===== config.mk =====
export PLATFORM = asap7
export DESIGN_NAME = imem_arbiter
export DESIGN_NICKNAME = d
export VERILOG_FILES = /design/src/rtl/imem_arb_pkg.sv /design/src/rtl/imem_arb_pick.sv /design/src/rtl/imem_arbiter.sv
export SDC_FILE = /design/constraint.sdc
export NUM_CORES = 1
export LEC_CHECK = 0
export ABC_AREA = 1
export ABC_CLOCK_PERIOD_IN_PS = 275
export BUFFER_PORTS_ARGS = -buffer_cell BUFx2_ASAP7_75t_R
export CAP_MARGIN = 20
export CORE_ASPECT_RATIO = 0.8
export CORE_MARGIN = 1
export CORE_UTILIZATION = 35
export CORNER = TC
export DETAILED_ROUTE_END_ITERATION = 12
export PLACE_DENSITY = 0.72
export RECOVER_POWER = 25
export SYNTH_ARGS = -nofsm -noshare
export SYNTH_HDL_FRONTEND = slang
export SYNTH_SLANG_ARGS = --single-unit

===== constraint.sdc =====
# times in ps, capacitances in fF
create_clock -name clock -period 275 [get_ports clock]
set_input_delay 13.75 -clock clock [delete_from_list [all_inputs] [get_ports clock]]
set_output_delay 13.75 -clock clock [all_outputs]
set_load 1 [all_outputs]

===== src/rtl/imem_arb_pkg.sv =====
// imem_arb_pkg: shared constants, state encoding and small helpers for the
// instruction-memory arbiter (imem_arbiter, imem_arb_pick, imem_arb_checker).
package imem_arb_pkg;

    // Memory beats per 128-bit block and the matching beat-counter width
    localparam int DEF_BEATS  = 16;
    localparam int DEF_BEAT_W = $clog2(DEF_BEATS);

    // Requester ports: 0 = active i-cache, 1 = standby i-cache being warmed
    localparam int N_PORTS      = 2;
    localparam int PORT_ACTIVE  = 0;
    localparam int PORT_STANDBY = 1;

    // Arbiter sequencing: grant -> 16-beat burst -> capture block -> acknowledge
    typedef enum logic [1:0] {
        ST_IDLE    = 2'd0,
        ST_BUSY    = 2'd1,
        ST_CAPTURE = 2'd2,
        ST_ACK     = 2'd3
    } arb_state_e;

    // Port index of the owner encoded in a one-hot two-port grant vector
    function automatic logic grant_index(input logic [N_PORTS-1:0] oh);
        return oh[PORT_STANDBY];
    endfunction

endpackage


===== src/rtl/imem_arb_pick.sv =====
// imem_arb_pick: combinational owner selection for the instruction-memory arbiter.
// Configuration macro IMEM_ARB_RR_EN:
//   defined   - round-robin: on simultaneous requests the port that did not
//               own the last acknowledged burst wins.
//   undefined - fixed priority: the active i-cache (port 0) always wins and the
//               standby cache may starve while the active cache keeps asking.
module imem_arb_pick
    import imem_arb_pkg::*;
(
    input  logic [N_PORTS-1:0] req_read,
    input  logic               last_owner,
    output logic [N_PORTS-1:0] pick
);

`ifndef IMEM_ARB_RR_EN
    // last_owner only steers round-robin selection
    logic unused_last_owner_s;
    assign unused_last_owner_s = last_owner;
`endif

    // Choose the next owner (one-hot, zero when nobody is requesting)
    always_comb begin
        pick = 2'b00;
`ifdef IMEM_ARB_RR_EN
        if (req_read == 2'b11) begin
            if (last_owner == 1'b1) begin
                pick = 2'b01;
            end else begin
                pick = 2'b10;
            end
        end else if (req_read[PORT_ACTIVE]) begin
            pick = 2'b01;
        end else if (req_read[PORT_STANDBY]) begin
            pick = 2'b10;
        end else begin
            pick = 2'b00;
        end
`else
        if (req_read[PORT_ACTIVE]) begin
            pick = 2'b01;
        end else if (req_read[PORT_STANDBY]) begin
            pick = 2'b10;
        end else begin
            pick = 2'b00;
        end
`endif
    end

endmodule


===== src/rtl/imem_arbiter.sv =====
// imem_arbiter: shares the byte-serial instruction memory (BEATS beats per
// block) between the active i-cache (port 0) and the standby i-cache (port 1).
// A granted request runs a full BEATS-cycle burst at the latched block address,
// the block is captured one cycle after the burst and the owner is acknowledged
// (busywait dropped) for one cycle. A requester that withdraws mid-burst is not
// acknowledged; the burst still completes so the memory beat counter stays aligned.
// Configuration macro IMEM_ARB_RR_EN (see imem_arb_pick): round-robin when
// defined, fixed priority for port 0 otherwise.
module imem_arbiter
    import imem_arb_pkg::*;
#(
    parameter int ADDR_W = 28,
    parameter int DATA_W = 128,
    parameter int BEATS  = DEF_BEATS
) (
    input  logic                          clock,
    input  logic                          reset,
    input  logic [N_PORTS-1:0]            req_read,
    input  logic [N_PORTS-1:0][ADDR_W-1:0] req_address,
    output logic [DATA_W-1:0]             req_readdata,
    output logic [N_PORTS-1:0]            req_busywait,
    output logic                          mem_read,
    output logic [ADDR_W-1:0]             mem_address,
    input  logic [DATA_W-1:0]             mem_readdata,
    input  logic                          mem_busywait,
    output logic [N_PORTS-1:0]            grant
);

    localparam int               BEAT_W    = $clog2(BEATS);
    localparam logic [BEAT_W-1:0] BEAT_LAST = BEAT_W'(BEATS - 1);

    arb_state_e          state_r;
    logic [BEAT_W-1:0]   beat_r;
    logic [N_PORTS-1:0]  ack_r;
    logic                last_owner_r;
    logic                dropped_r;
    logic [N_PORTS-1:0]  pick_s;
    logic                owner_dropped_s;

    // Completion is signalled by the memory only on the last beat; the fixed
    // beat count below is what actually ends the burst.
    logic unused_mem_busywait_s;
    assign unused_mem_busywait_s = mem_busywait;

    imem_arb_pick u_pick (
        .req_read   (req_read),
        .last_owner (last_owner_r),
        .pick       (pick_s)
    );

    // Owner has withdrawn its request during the current burst
    assign owner_dropped_s = |(grant & ~req_read);

    // A requester stalls until its one-cycle acknowledge
    assign req_busywait = req_read & ~ack_r;

    // Arbitration sequencer: grant, fixed-length burst, block capture, acknowledge
    always_ff @(posedge clock or negedge reset) begin
        if (!reset) begin
            state_r      <= ST_IDLE;
            beat_r       <= '0;
            mem_read     <= 1'b0;
            mem_address  <= '0;
            req_readdata <= '0;
            grant        <= 2'b00;
            ack_r        <= 2'b00;
            last_owner_r <= 1'b1;
            dropped_r    <= 1'b0;
        end else begin
            case (state_r)
                ST_IDLE: begin
                    ack_r <= 2'b00;
                    if (pick_s != 2'b00) begin
                        grant       <= pick_s;
                        mem_address <= req_address[grant_index(pick_s)];
                        beat_r      <= '0;
                        mem_read    <= 1'b1;
                        dropped_r   <= 1'b0;
                        state_r     <= ST_BUSY;
                    end else begin
                        grant    <= 2'b00;
                        mem_read <= 1'b0;
                    end
                end
                ST_BUSY: begin
                    if (owner_dropped_s) begin
                        dropped_r <= 1'b1;
                    end
                    if (beat_r == BEAT_LAST) begin
                        // Memory counter wraps here; mem_read must fall now
                        mem_read <= 1'b0;
                        beat_r   <= '0;
                        state_r  <= ST_CAPTURE;
                    end else begin
                        beat_r <= beat_r + BEAT_W'(1);
                    end
                end
                ST_CAPTURE: begin
                    req_readdata <= mem_readdata;
                    if (dropped_r || owner_dropped_s) begin
                        // Withdrawn request: no acknowledge, release at once
                        grant   <= 2'b00;
                        state_r <= ST_IDLE;
                    end else begin
                        ack_r   <= grant;
                        state_r <= ST_ACK;
                    end
                end
                ST_ACK: begin
                    ack_r        <= 2'b00;
                    last_owner_r <= grant_index(grant);
                    grant        <= 2'b00;
                    state_r      <= ST_IDLE;
                end
                default: begin
                    state_r  <= ST_IDLE;
                    beat_r   <= '0;
                    mem_read <= 1'b0;
                    grant    <= 2'b00;
                    ack_r    <= 2'b00;
                end
            endcase
        end
    end

endmodule

==> results.json, run 1 <==
{
  "min_period_over_period": 1.02,
  "cts.sinks": 168,
  "vias": 12600,
  "cts_max_level": 4,
  "dr.pass1.iters": 4,
  "register_area_um2": 63.7,
  "clk_path_buf_depth": 2,
  "die_w_um": 22.1,
  "nets": 2092,
  "finalNonFillerCells": 2034,
  "ys.flop_type": "DFFASRHQNx1",
  "status": "complete, but fails checks",
  "synthSimpleGateAreaFrac": 0.145,
  "final.min_clock_period_ps": 280,
  "cts-buffers-inserted": 17,
  "diodes": 0,
  "fmax_mhz": 3570,
  "m3_usage": 0.189,
  "drv_cap": 0,
  "wl_m4_um": 637,
  "cts_resized": 0,
  "slew_viol_final": 0,
  "grt_use_m4": 0.0427,
  "syn_area_um2": 113,
  "coreArea_um2": 319,
  "die_y_um": 18.1,
  "start_util": 0.355,
  "yosysTopAreaCell": "DFFASRHQNx1",
  "hold_violations": 0,
  "fin_ws_ps": -4.95,
  "worst-path-buf-inv": 3,
  "port_buffers": 348,
  "end_kind": "flop",
  "synth_cell_types": 24,
  "placed_area_um2": 148,
  "overflow": 0,
  "arrival_ps": 347,
  "drive_gt1_frac": 0.540,
  "required_ps": 342,
  "ys_ff_latch": 168,
  "fin_total_pwr_uw": 3880,
  "routed_wirelength_um": 4170,
  "wl_per_cell_um": 2.05,
  "synth_compound_area_frac": 0.181,
  "drc": 0,
  "placed_cells": 1381,
  "grt_pass1_vias": 9992,
  "ant_nets": 0,
  "slowest_delay_ps": 69,
  "grt_max_degree": 118,
  "areaGrowthSynthToFinish_pct": 75.8,
  "root_buffer": "BUFx4",
  "viasPerCell": 6.22,
  "cp_slowest_cell": "DFFASRHQNx1",
  "rows": 59,
  "clkLatencyLatePin_ps": 86,
  "globalplace.congestion": 0.554,
  "grt_pass1_wl_um": 5030,
  "hpwlAfterDp_um": 2100,
  "whs_ps": 8.04,
  "syn_area_per_cell_um2": 0.145,
  "utilization": 0.624,
  "report.final.setup_viol": 7,
  "clock_skew_ps": 5.43,
  "synth_top_area_frac": 0.563,
  "synth_xor_area_frac": 0.00283,
  "synth_area_leaders": "DFFASRHQNx1, AO21x1, AND3x1",
  "start_kind": "flop",
  "dieArea_um2": 400,
  "wl_m3_um": 2080,
  "io_pins": 350,
  "synth_most_common_cell": "INVx1",
  "leakagePower_uw": 0.151,
  "cts_tree": "built",
  "crit_chain": "INVx3, BUFx24, AND3x1, BUFx2, AO21x1",
  "path_class": "flop to flop",
  "crit_family": "buffers and inverters",
  "slew_headroom": 0.373,
  "nFillCells": 1295,
  "track_usage": 0.0984,
  "powerDensity_nw_per_um2": 19500,
  "violations": "negative setup slack",
  "wl_m2_um": 1210,
  "tightest_slew_ps": 200,
  "busiest_layer": "M2",
  "seq_area_frac_synth": 0.563,
  "syn_inst": 779,
  "peakVddDrop_uv": 6100,
  "ys_warn_count": 1,
  "synth_comb_area_leader": "compound AO/OA/AOI/OAI gates",
  "synth.top_cells.by_count": "INVx1, DFFASRHQNx1, AO21x1",
  "synthAdderAreaFrac": 0,
  "gr-usage-m2": 0.218,
  "crit_fanout": 55,
  "cts.clk_slew.worst_paths_ps": 18,
  "multi_input_area_um2": 37.2,
  "hp-class": "input port to flop",
  "drt_iter0_drc": 393,
  "async_flop_share": 1.00,
  "design_area_um2": 199
}
-- cells in the final DEF (no fill, tap or decap) --
cell type	synthesis	layout
AND2x2	2	2
AND3x1	128	128
AO21x1	129	129
AO22x1	2	2
AOI21x1	7	7
BUFx10	0	17
BUFx16f	0	1
BUFx2	30	972
BUFx24	0	2
BUFx3	16	10
BUFx4	0	1
BUFx6f	5	7
CKINVDCx5p33	0	3
CKINVDCx6p67	0	1
DFFASRHQNx1	168	168
INVx1	170	170
INVx3	1	6
INVx4	0	2
INVx5	0	2
INVx6	0	2
NAND2x1	6	6
NAND2x2	2	2
NAND3x1	3	3
NOR2x1	36	36
NOR2x2	2	2
NOR3x1	1	1
OAI21x1	33	33
OAI22x1	29	29
OR3x1	2	2
TIEHIx1	1	168
XOR2x2	2	2
-- layer usage --
metal | part of all wire | vias to the layer above
M7 | 0 | -
M3 | 0.50 | 1289
M1 | - | 4566
M6 | 0 | 0
M2 | 0.29 | 6541
M4 | 0.15 | 250
M5 | 0.058 | 0
-- worst reg2reg max path, stage by stage (launching register included) --
cell and delay, ps:
DFFASRHQNx1 69, INVx3 43, BUFx24 47, AND3x1 67, BUFx2 20, AO21x1 15
-- path summary, 6_finish.rpt --
kind	from	endpoint	slack (ps)	cells past startpoint
min in group asynchronous	reset	req_readdata[25]	33	6
hold reg to reg	mem_address[16]	mem_address[16]	59	1
setup / recovery	state_r[1]	req_readdata[30]	-5	5
hold / removal	req_read[0]	grant[0]	8	6
max in group asynchronous	reset	beat_r[0]	155	6
setup reg to reg	state_r[1]	req_readdata[30]	-5	5
-- logic make-up (layout without fill, tap and decap cells) --
kind of cell,after synthesis,in the layout
DFF,168,168
AOI/OAI and AO/OA,200,200
buffers and inverters,226,1196
and+or+nand+nor,182,182
other,1,168
xor gates and xnor gates,2,2
-- stage by stage --
step / setup slack [ps] / TNS [ps]
after detailed placement: 22.0 / 0
after floorplan: 55.5 / 0
final: -4.95 / -14.5
after global routing: -9.74 / -96.7
after CTS: 16.2 / 0
after global placement: 26.2 / 0
-- power breakdown --
group	internal [uW]	switching, uW
Combinational	940	999
Sequential	1170	155
Clock	299	314
-- final cells by class --
| class | instances | share of cell area |
|---|---|---|
| inverters | 172 | 0.0381 |
| multi-input cells | 384 | 0.187 |
| clock buffers | 18 | 0.0180 |
| tie cells | 168 | 0.0369 |
| flip-flops and latches | 168 | 0.320 |
| repair buffers | 992 | 0.372 |
| clock inverters | 14 | 0.0111 |
| well taps | 118 | 0.0173 |
-- state kept, by name (all words and copies together) (netlist names) --
register	count
ack_r	2
beat_r	4
req_readdata	128
mem_read	1
state_r	2
mem_address	28
dropped_r	1
grant	2
-- timing repair --
action / 4_1_cts / 5_1_grt
endpoints found under the hold margin: 208 / 100
setup buffers: 0 / 2
setup endpoints to repair: 0 / 84
hold buffers: 284 / 334
Note: power is estimated with default switching activity, not from simulation.
==> run 2: changes to the inputs <==
--- a/config.mk
+++ b/config.mk
@@ -10,7 +10,7 @@
 export BUFFER_PORTS_ARGS = -buffer_cell BUFx2_ASAP7_75t_R
 export CAP_MARGIN = 20
 export CORE_ASPECT_RATIO = 0.8
-export CORE_MARGIN = 1
+export CORE_MARGIN = 2
 export CORE_UTILIZATION = 35
 export CORNER = TC
 export DETAILED_ROUTE_END_ITERATION = 12
==> run 2 against run 1 <==
The run still ends with negative setup slack unresolved. Combinational power about the same. Routed wire length increased by 4.3%. Total power grew 0.98%. Cell area fell by 1.3%. Cell count is 1.4% lower. Clock power is 4.2% higher. Utilization is 0.22 points higher. Sequential share of layout area up 0.43 points. Fmax rose by 0.98%. Die area up 21%. Critical endpoint is now req_readdata[121]. Clock skew is essentially flat. Sequential cell count unchanged.
==> results.json, run 2 (synthesis gave the netlist of run 1 again) <==
{
  "status": "complete, but fails checks",
  "violations": "negative setup slack",
  "end_kind": "flop",
  "die_w_um": 24.1,
  "p_seq_frac": 0.339,
  "io_pins": 350,
  "register_area_um2": 63.7,
  "internal_power_uw": 2440,
  "finalNonFillerCells": 2005,
  "globalplace.congestion": 0.555,
  "cts_max_level": 4,
  "regToRegSetupSlack_ps": -2,
  "routed_wirelength_um": 4350,
  "report.final.setup_viol": 3,
  "die_y_um": 20.1,
  "cts_tree": "built",
  "nets": 2065,
  "final_common_cell": "BUFx2",
  "rows": 58,
  "clock_skew_ps": 5.47,
  "drv_cap": 0,
  "grt_pass1_vias": 9903,
  "diodes": 0,
  "grt_max_degree": 76,
  "placed_cells": 1376,
  "tightest_slew_ps": 170,
  "peakVddDrop_uv": 7950,
  "track_usage": 0.0875,
  "required_ps": 340,
  "cts.sinks": 168,
  "grt_pass1_wl_um": 5440,
  "dieArea_um2": 484,
  "root_buffer": "BUFx4",
  "start_util": 0.361,
  "fmax_mhz": 3610,
  "clk_path_buf_depth": 2,
  "final.min_clock_period_ps": 277,
  "drc": 0,
  "whs_ps": 5.22,
  "slew_headroom": 0.468,
  "drt_iter0_drc": 320,
  "drive_gt1_frac": 0.533,
  "p_clk_frac": 0.163,
  "port_buffers": 348,
  "p_sw_frac": 0.376,
  "hold_violations": 0,
  "grt_use_m4": 0.0523,
  "vias": 12500,
  "fin_ws_ps": -2.23,
  "viasPerCell": 6.24,
  "design_area_um2": 196,
  "busiest_layer": "M2",
  "cts.clk_slew.worst_paths_ps": 16,
  "largest_reg_flops": 128,
  "coreArea_um2": 314,
  "utilization": 0.626,
  "crit_fanout": 71,
  "slew_viol_final": 0,
  "gr-usage-m2": 0.183,
  "multi_input_area_um2": 37.2,
  "powerDensity_nw_per_um2": 20000,
  "dr.pass1.iters": 4,
  "arrival_ps": 342,
  "setup_tns_ps": -3.07,
  "overflow": 0,
  "min_period_over_period": 1.01,
  "start_kind": "flop",
  "most-common-layout-cells": "BUFx2, INVx1, DFFASRHQNx1, TIEHIx1, AO21x1",
  "hpwlAfterDp_um": 2490,
  "regMostFlops": "req_readdata",
  "top_regs": "req_readdata x128, mem_address x28, beat_r x4",
  "switching_power_uw": 1480,
  "p_comb_frac": 0.498,
  "nFillCells": 1303,
  "areaGrowthSynthToFinish_pct": 73.5,
  "path_class": "flop to flop",
  "cts-buffers-inserted": 17,
  "leakagePower_uw": 0.148,
  "placed_area_um2": 147,
  "m3_usage": 0.159,
  "wl_per_cell_um": 2.17,
  "ant_nets": 0,
  "clkLatencyLatePin_ps": 85,
  "hp-class": "input port to flop"
}
==> run 2: critical path: stages, from the launching register on <==
cell and delay [ps]:
DFFASRHQNx1 91, BUFx6f 50, AND3x1 43, BUFx2 20, AO21x1 17
==> run 2: worst paths after layout <==
path / start / to / cells after the start
max: state_r[0] / req_readdata[121] / 4
min: req_address[26] / mem_address[26] / 6
max reg2reg: state_r[0] / req_readdata[121] / 4
min reg2reg: mem_address[9] / mem_address[9] / 1
max in group asynchronous: reset / mem_address[27] / 5
min in group asynchronous: reset / req_readdata[107] / 5
==> run 2: repair_timing <==
action,4_1_cts,5_1_grt
hold buffers,282,314
setup buffers,0,1
endpoints found under the hold margin,231,104
endpoints found under the setup margin,0,14
gates resized for setup,0,3
==> run 2: final cells by class <==
type	count	area share
Timing Repair Buffer	965	0.363
Sequential cell	168	0.324
Multi-Input combinational cell	384	0.190
Inverter	172	0.0387
Tie cell	168	0.0374
Clock buffer	20	0.0201
Tap cell	116	0.0172
Clock inverter	12	0.00965
==> run 2: power by group through the flow <==
stage	logic, uW	clock network [uW]	registers, uW
2_1_floorplan	1110	0	1310
3_3_place_gp	1630	0	1330
3_5_place_dp	1650	0	1330
4_1_cts	1780	644	1320
5_1_grt	2040	665	1340
6_report	1950	639	1330
==> run 2: metrics by stage <==
stage	setup slack, ps	total power (uW)
after floorplan	55.5	2420
after global placement	26.7	2960
after detailed placement	23.7	2980
after CTS	14.6	3740
after global routing	-2.68	4050
final	-2.23	3920
==> run 2: routing by layer <==
metal | vias to the layer above | wire, um
M5 | 2 | 256
M1 | 4512 | -
M4 | 243 | 673
M2 | 6548 | 1290
M7 | - | 0
M3 | 1204 | 2130
M6 | 0 | 0
==> run 3: changes to the inputs <==
--- a/config.mk
+++ b/config.mk
@@ -5,7 +5,6 @@
 export SDC_FILE = /design/constraint.sdc
 export NUM_CORES = 1
 export LEC_CHECK = 0
-export ABC_AREA = 1
 export ABC_CLOCK_PERIOD_IN_PS = 275
 export BUFFER_PORTS_ARGS = -buffer_cell BUFx2_ASAP7_75t_R
 export CAP_MARGIN = 20
==> run 3 against run 2 <==
The run now ends clean. Sequential cell count unchanged. Register-to-register slack improved by 15 ps. Critical path depth increased by 1. Combinational power increased by 2%. Fmax increased by 5.5%. Global-route usage increased by 0.11 points. Total power about the same. Clock skew increased by 0.41 ps.
==> results.json, run 3 <==
{
  "globalplace.congestion": 0.552,
  "cts_tree": "built",
  "report.final.setup_viol": 0,
  "ys_warn_count": 1,
  "port_buffers": 348,
  "die_y_um": 20.4,
  "regMostFlops": "req_readdata",
  "synth_area_leaders": "DFFASRHQNx1, AND3x1, AO21x1",
  "rows": 60,
  "final_common_cell": "BUFx2",
  "regToRegSetupSlack_ps": 12,
  "tightest_slew_ps": 232,
  "rsz0062_at_grt": "no",
  "clkLatencyLatePin_ps": 86,
  "end_kind": "flop",
  "powerDensity_nw_per_um2": 19700,
  "min_period_over_period": 0.955,
  "drc": 0,
  "slew_headroom": 0.275,
  "start_kind": "flop",
  "ys_ff_latch": 168,
  "crit_family": "buffers and inverters",
  "placed_cells": 1412,
  "whs_ps": 8.97,
  "cts.clk_slew.worst_paths_ps": 20,
  "die_w_um": 24.6,
  "synth_top_area_frac": 0.538,
  "diodes": 0,
  "arrival_ps": 328,
  "leakagePower_uw": 0.151,
  "utilization": 0.599,
  "track_usage": 0.0886,
  "cp_slowest_cell": "DFFASRHQNx1",
  "cts_resized": 0,
  "required_ps": 341,
  "vias": 12700,
  "placed_area_um2": 152,
  "overflow": 0,
  "cts_max_level": 4,
  "syn_area_per_cell_um2": 0.145,
  "nets": 2061,
  "routed_wirelength_um": 4440,
  "nFillCells": 1391,
  "ant_nets": 0,
  "grt_pass1_wl_um": 5690,
  "top_regs": "req_readdata x128, mem_address x28, beat_r x4",
  "viasPerCell": 6.34,
  "cts-buffers-inserted": 17,
  "multi_input_area_um2": 41.3,
  "hold_violations": 0,
  "path_class": "flop to flop",
  "synth.top_cells.by_count": "DFFASRHQNx1, INVx1, AND3x1",
  "drv_cap": 0,
  "wl_per_cell_um": 2.21,
  "peakVddDrop_uv": 7090,
  "dr.pass1.iters": 4,
  "root_buffer": "BUFx4",
  "status": "finished clean",
  "crit_chain": "INVx3, BUFx3, AND3x1, BUFx2, AO21x1",
  "syn_area_um2": 118,
  "final.min_clock_period_ps": 263,
  "areaGrowthSynthToFinish_pct": 67.9,
  "syn_inst": 816,
  "register_area_um2": 63.7,
  "most-common-layout-cells": "BUFx2, DFFASRHQNx1, TIEHIx1, INVx1, AND3x1",
  "grt_pass1_vias": 10300,
  "clk_path_buf_depth": 2,
  "crit_fanout": 27,
  "start_util": 0.357,
  "clock_skew_ps": 5.88,
  "yosysTopAreaCell": "DFFASRHQNx1",
  "setup_tns_ps": 0,
  "finalNonFillerCells": 2005,
  "hpwlAfterDp_um": 2560,
  "seq_area_frac_synth": 0.538,
  "grt_max_degree": 69,
  "ys.flop_type": "DFFASRHQNx1",
  "hp-class": "input port to flop",
  "dieArea_um2": 502,
  "slew_viol_final": 0,
  "design_area_um2": 199,
  "largest_reg_flops": 128,
  "synth_cell_types": 32,
  "fmax_mhz": 3810,
  "drive_gt1_frac": 0.566,
  "coreArea_um2": 332,
  "io_pins": 350,
  "worst-path-buf-inv": 3,
  "slowest_delay_ps": 73,
  "async_flop_share": 1.00,
  "cts.sinks": 168,
  "drt_iter0_drc": 306
}
==> run 3: layout make-up <==
| type | count | share of cell area |
|---|---|---|
| Tie cell | 168 | 0.0370 |
| Clock inverter | 14 | 0.0134 |
| Inverter | 169 | 0.0374 |
| Sequential cell | 168 | 0.320 |
| Timing Repair Buffer | 935 | 0.348 |
| Multi-Input combinational cell | 413 | 0.208 |
| Clock buffer | 18 | 0.0180 |
| Tap cell | 120 | 0.0176 |
==> run 3: cell families (layout without fill, tap and decap cells) <==
kind of cell / Yosys count / in the layout / share of synthesized area
buf+inv: 234 / 1136 / 0.112
simple gates: 211 / 211 / 0.159
compound gates: 202 / 202 / 0.190
flops: 168 / 168 / 0.538
other cells: 1 / 168 / 0.000370
==> run 3: metrics by stage <==
step / total power (uW) / worst slack [ps]
after floorplan: 2510 / 54.8
after global placement: 3040 / 40.0
after detailed placement: 3050 / 38.6
after CTS: 3800 / 20.6
after global routing: 4050 / 8.43
final: 3920 / 12.3
==> run 3: final timing paths <==
path                                         from                 to  depth (start not counted)
worst max-delay path                   state_r[1]   req_readdata[81]                          5
min in group asynchronous                   reset   req_readdata[28]                          5
worst min-delay path             mem_readdata[47]   req_readdata[47]                          6
max in group asynchronous                   reset   req_readdata[41]                          5
worst max register to register         state_r[1]   req_readdata[81]                          5
worst min register to register  req_readdata[127]  req_readdata[127]                          2
==> run 3: report_power, final <==
part           switching (uW)  leakage, uW  internal [uW]
clock network             331      0.00738            305
registers                 117       0.0286           1180
logic                     982        0.115           1010
total                    1430        0.151           2490
==> run 3: tightest hold or removal path, cell delays in order <==
cell    delay (ps)
BUFx2           15
BUFx2           17
BUFx2           17
AND3x1          15
BUFx2           17
AO21x1          17
==> run 3: metal layers <==
metal  GRT usage  part of all wire  wire length [um]  vias up
M7             0                 0                 0        -
M6             0                 0                 0        0
M5        0.0350             0.064               283        2
M4        0.0516              0.17               752      245
M3         0.171              0.49              2160     1243
M2         0.180              0.28              1240     6630
M1             -                 -                 -     4595
==> run 3: what timing repair did <==
action,4_1_cts,5_1_grt
hold buffers,292,268
setup buffers,0,1
endpoints found under the hold margin,211,64
setup endpoints to repair,0,4
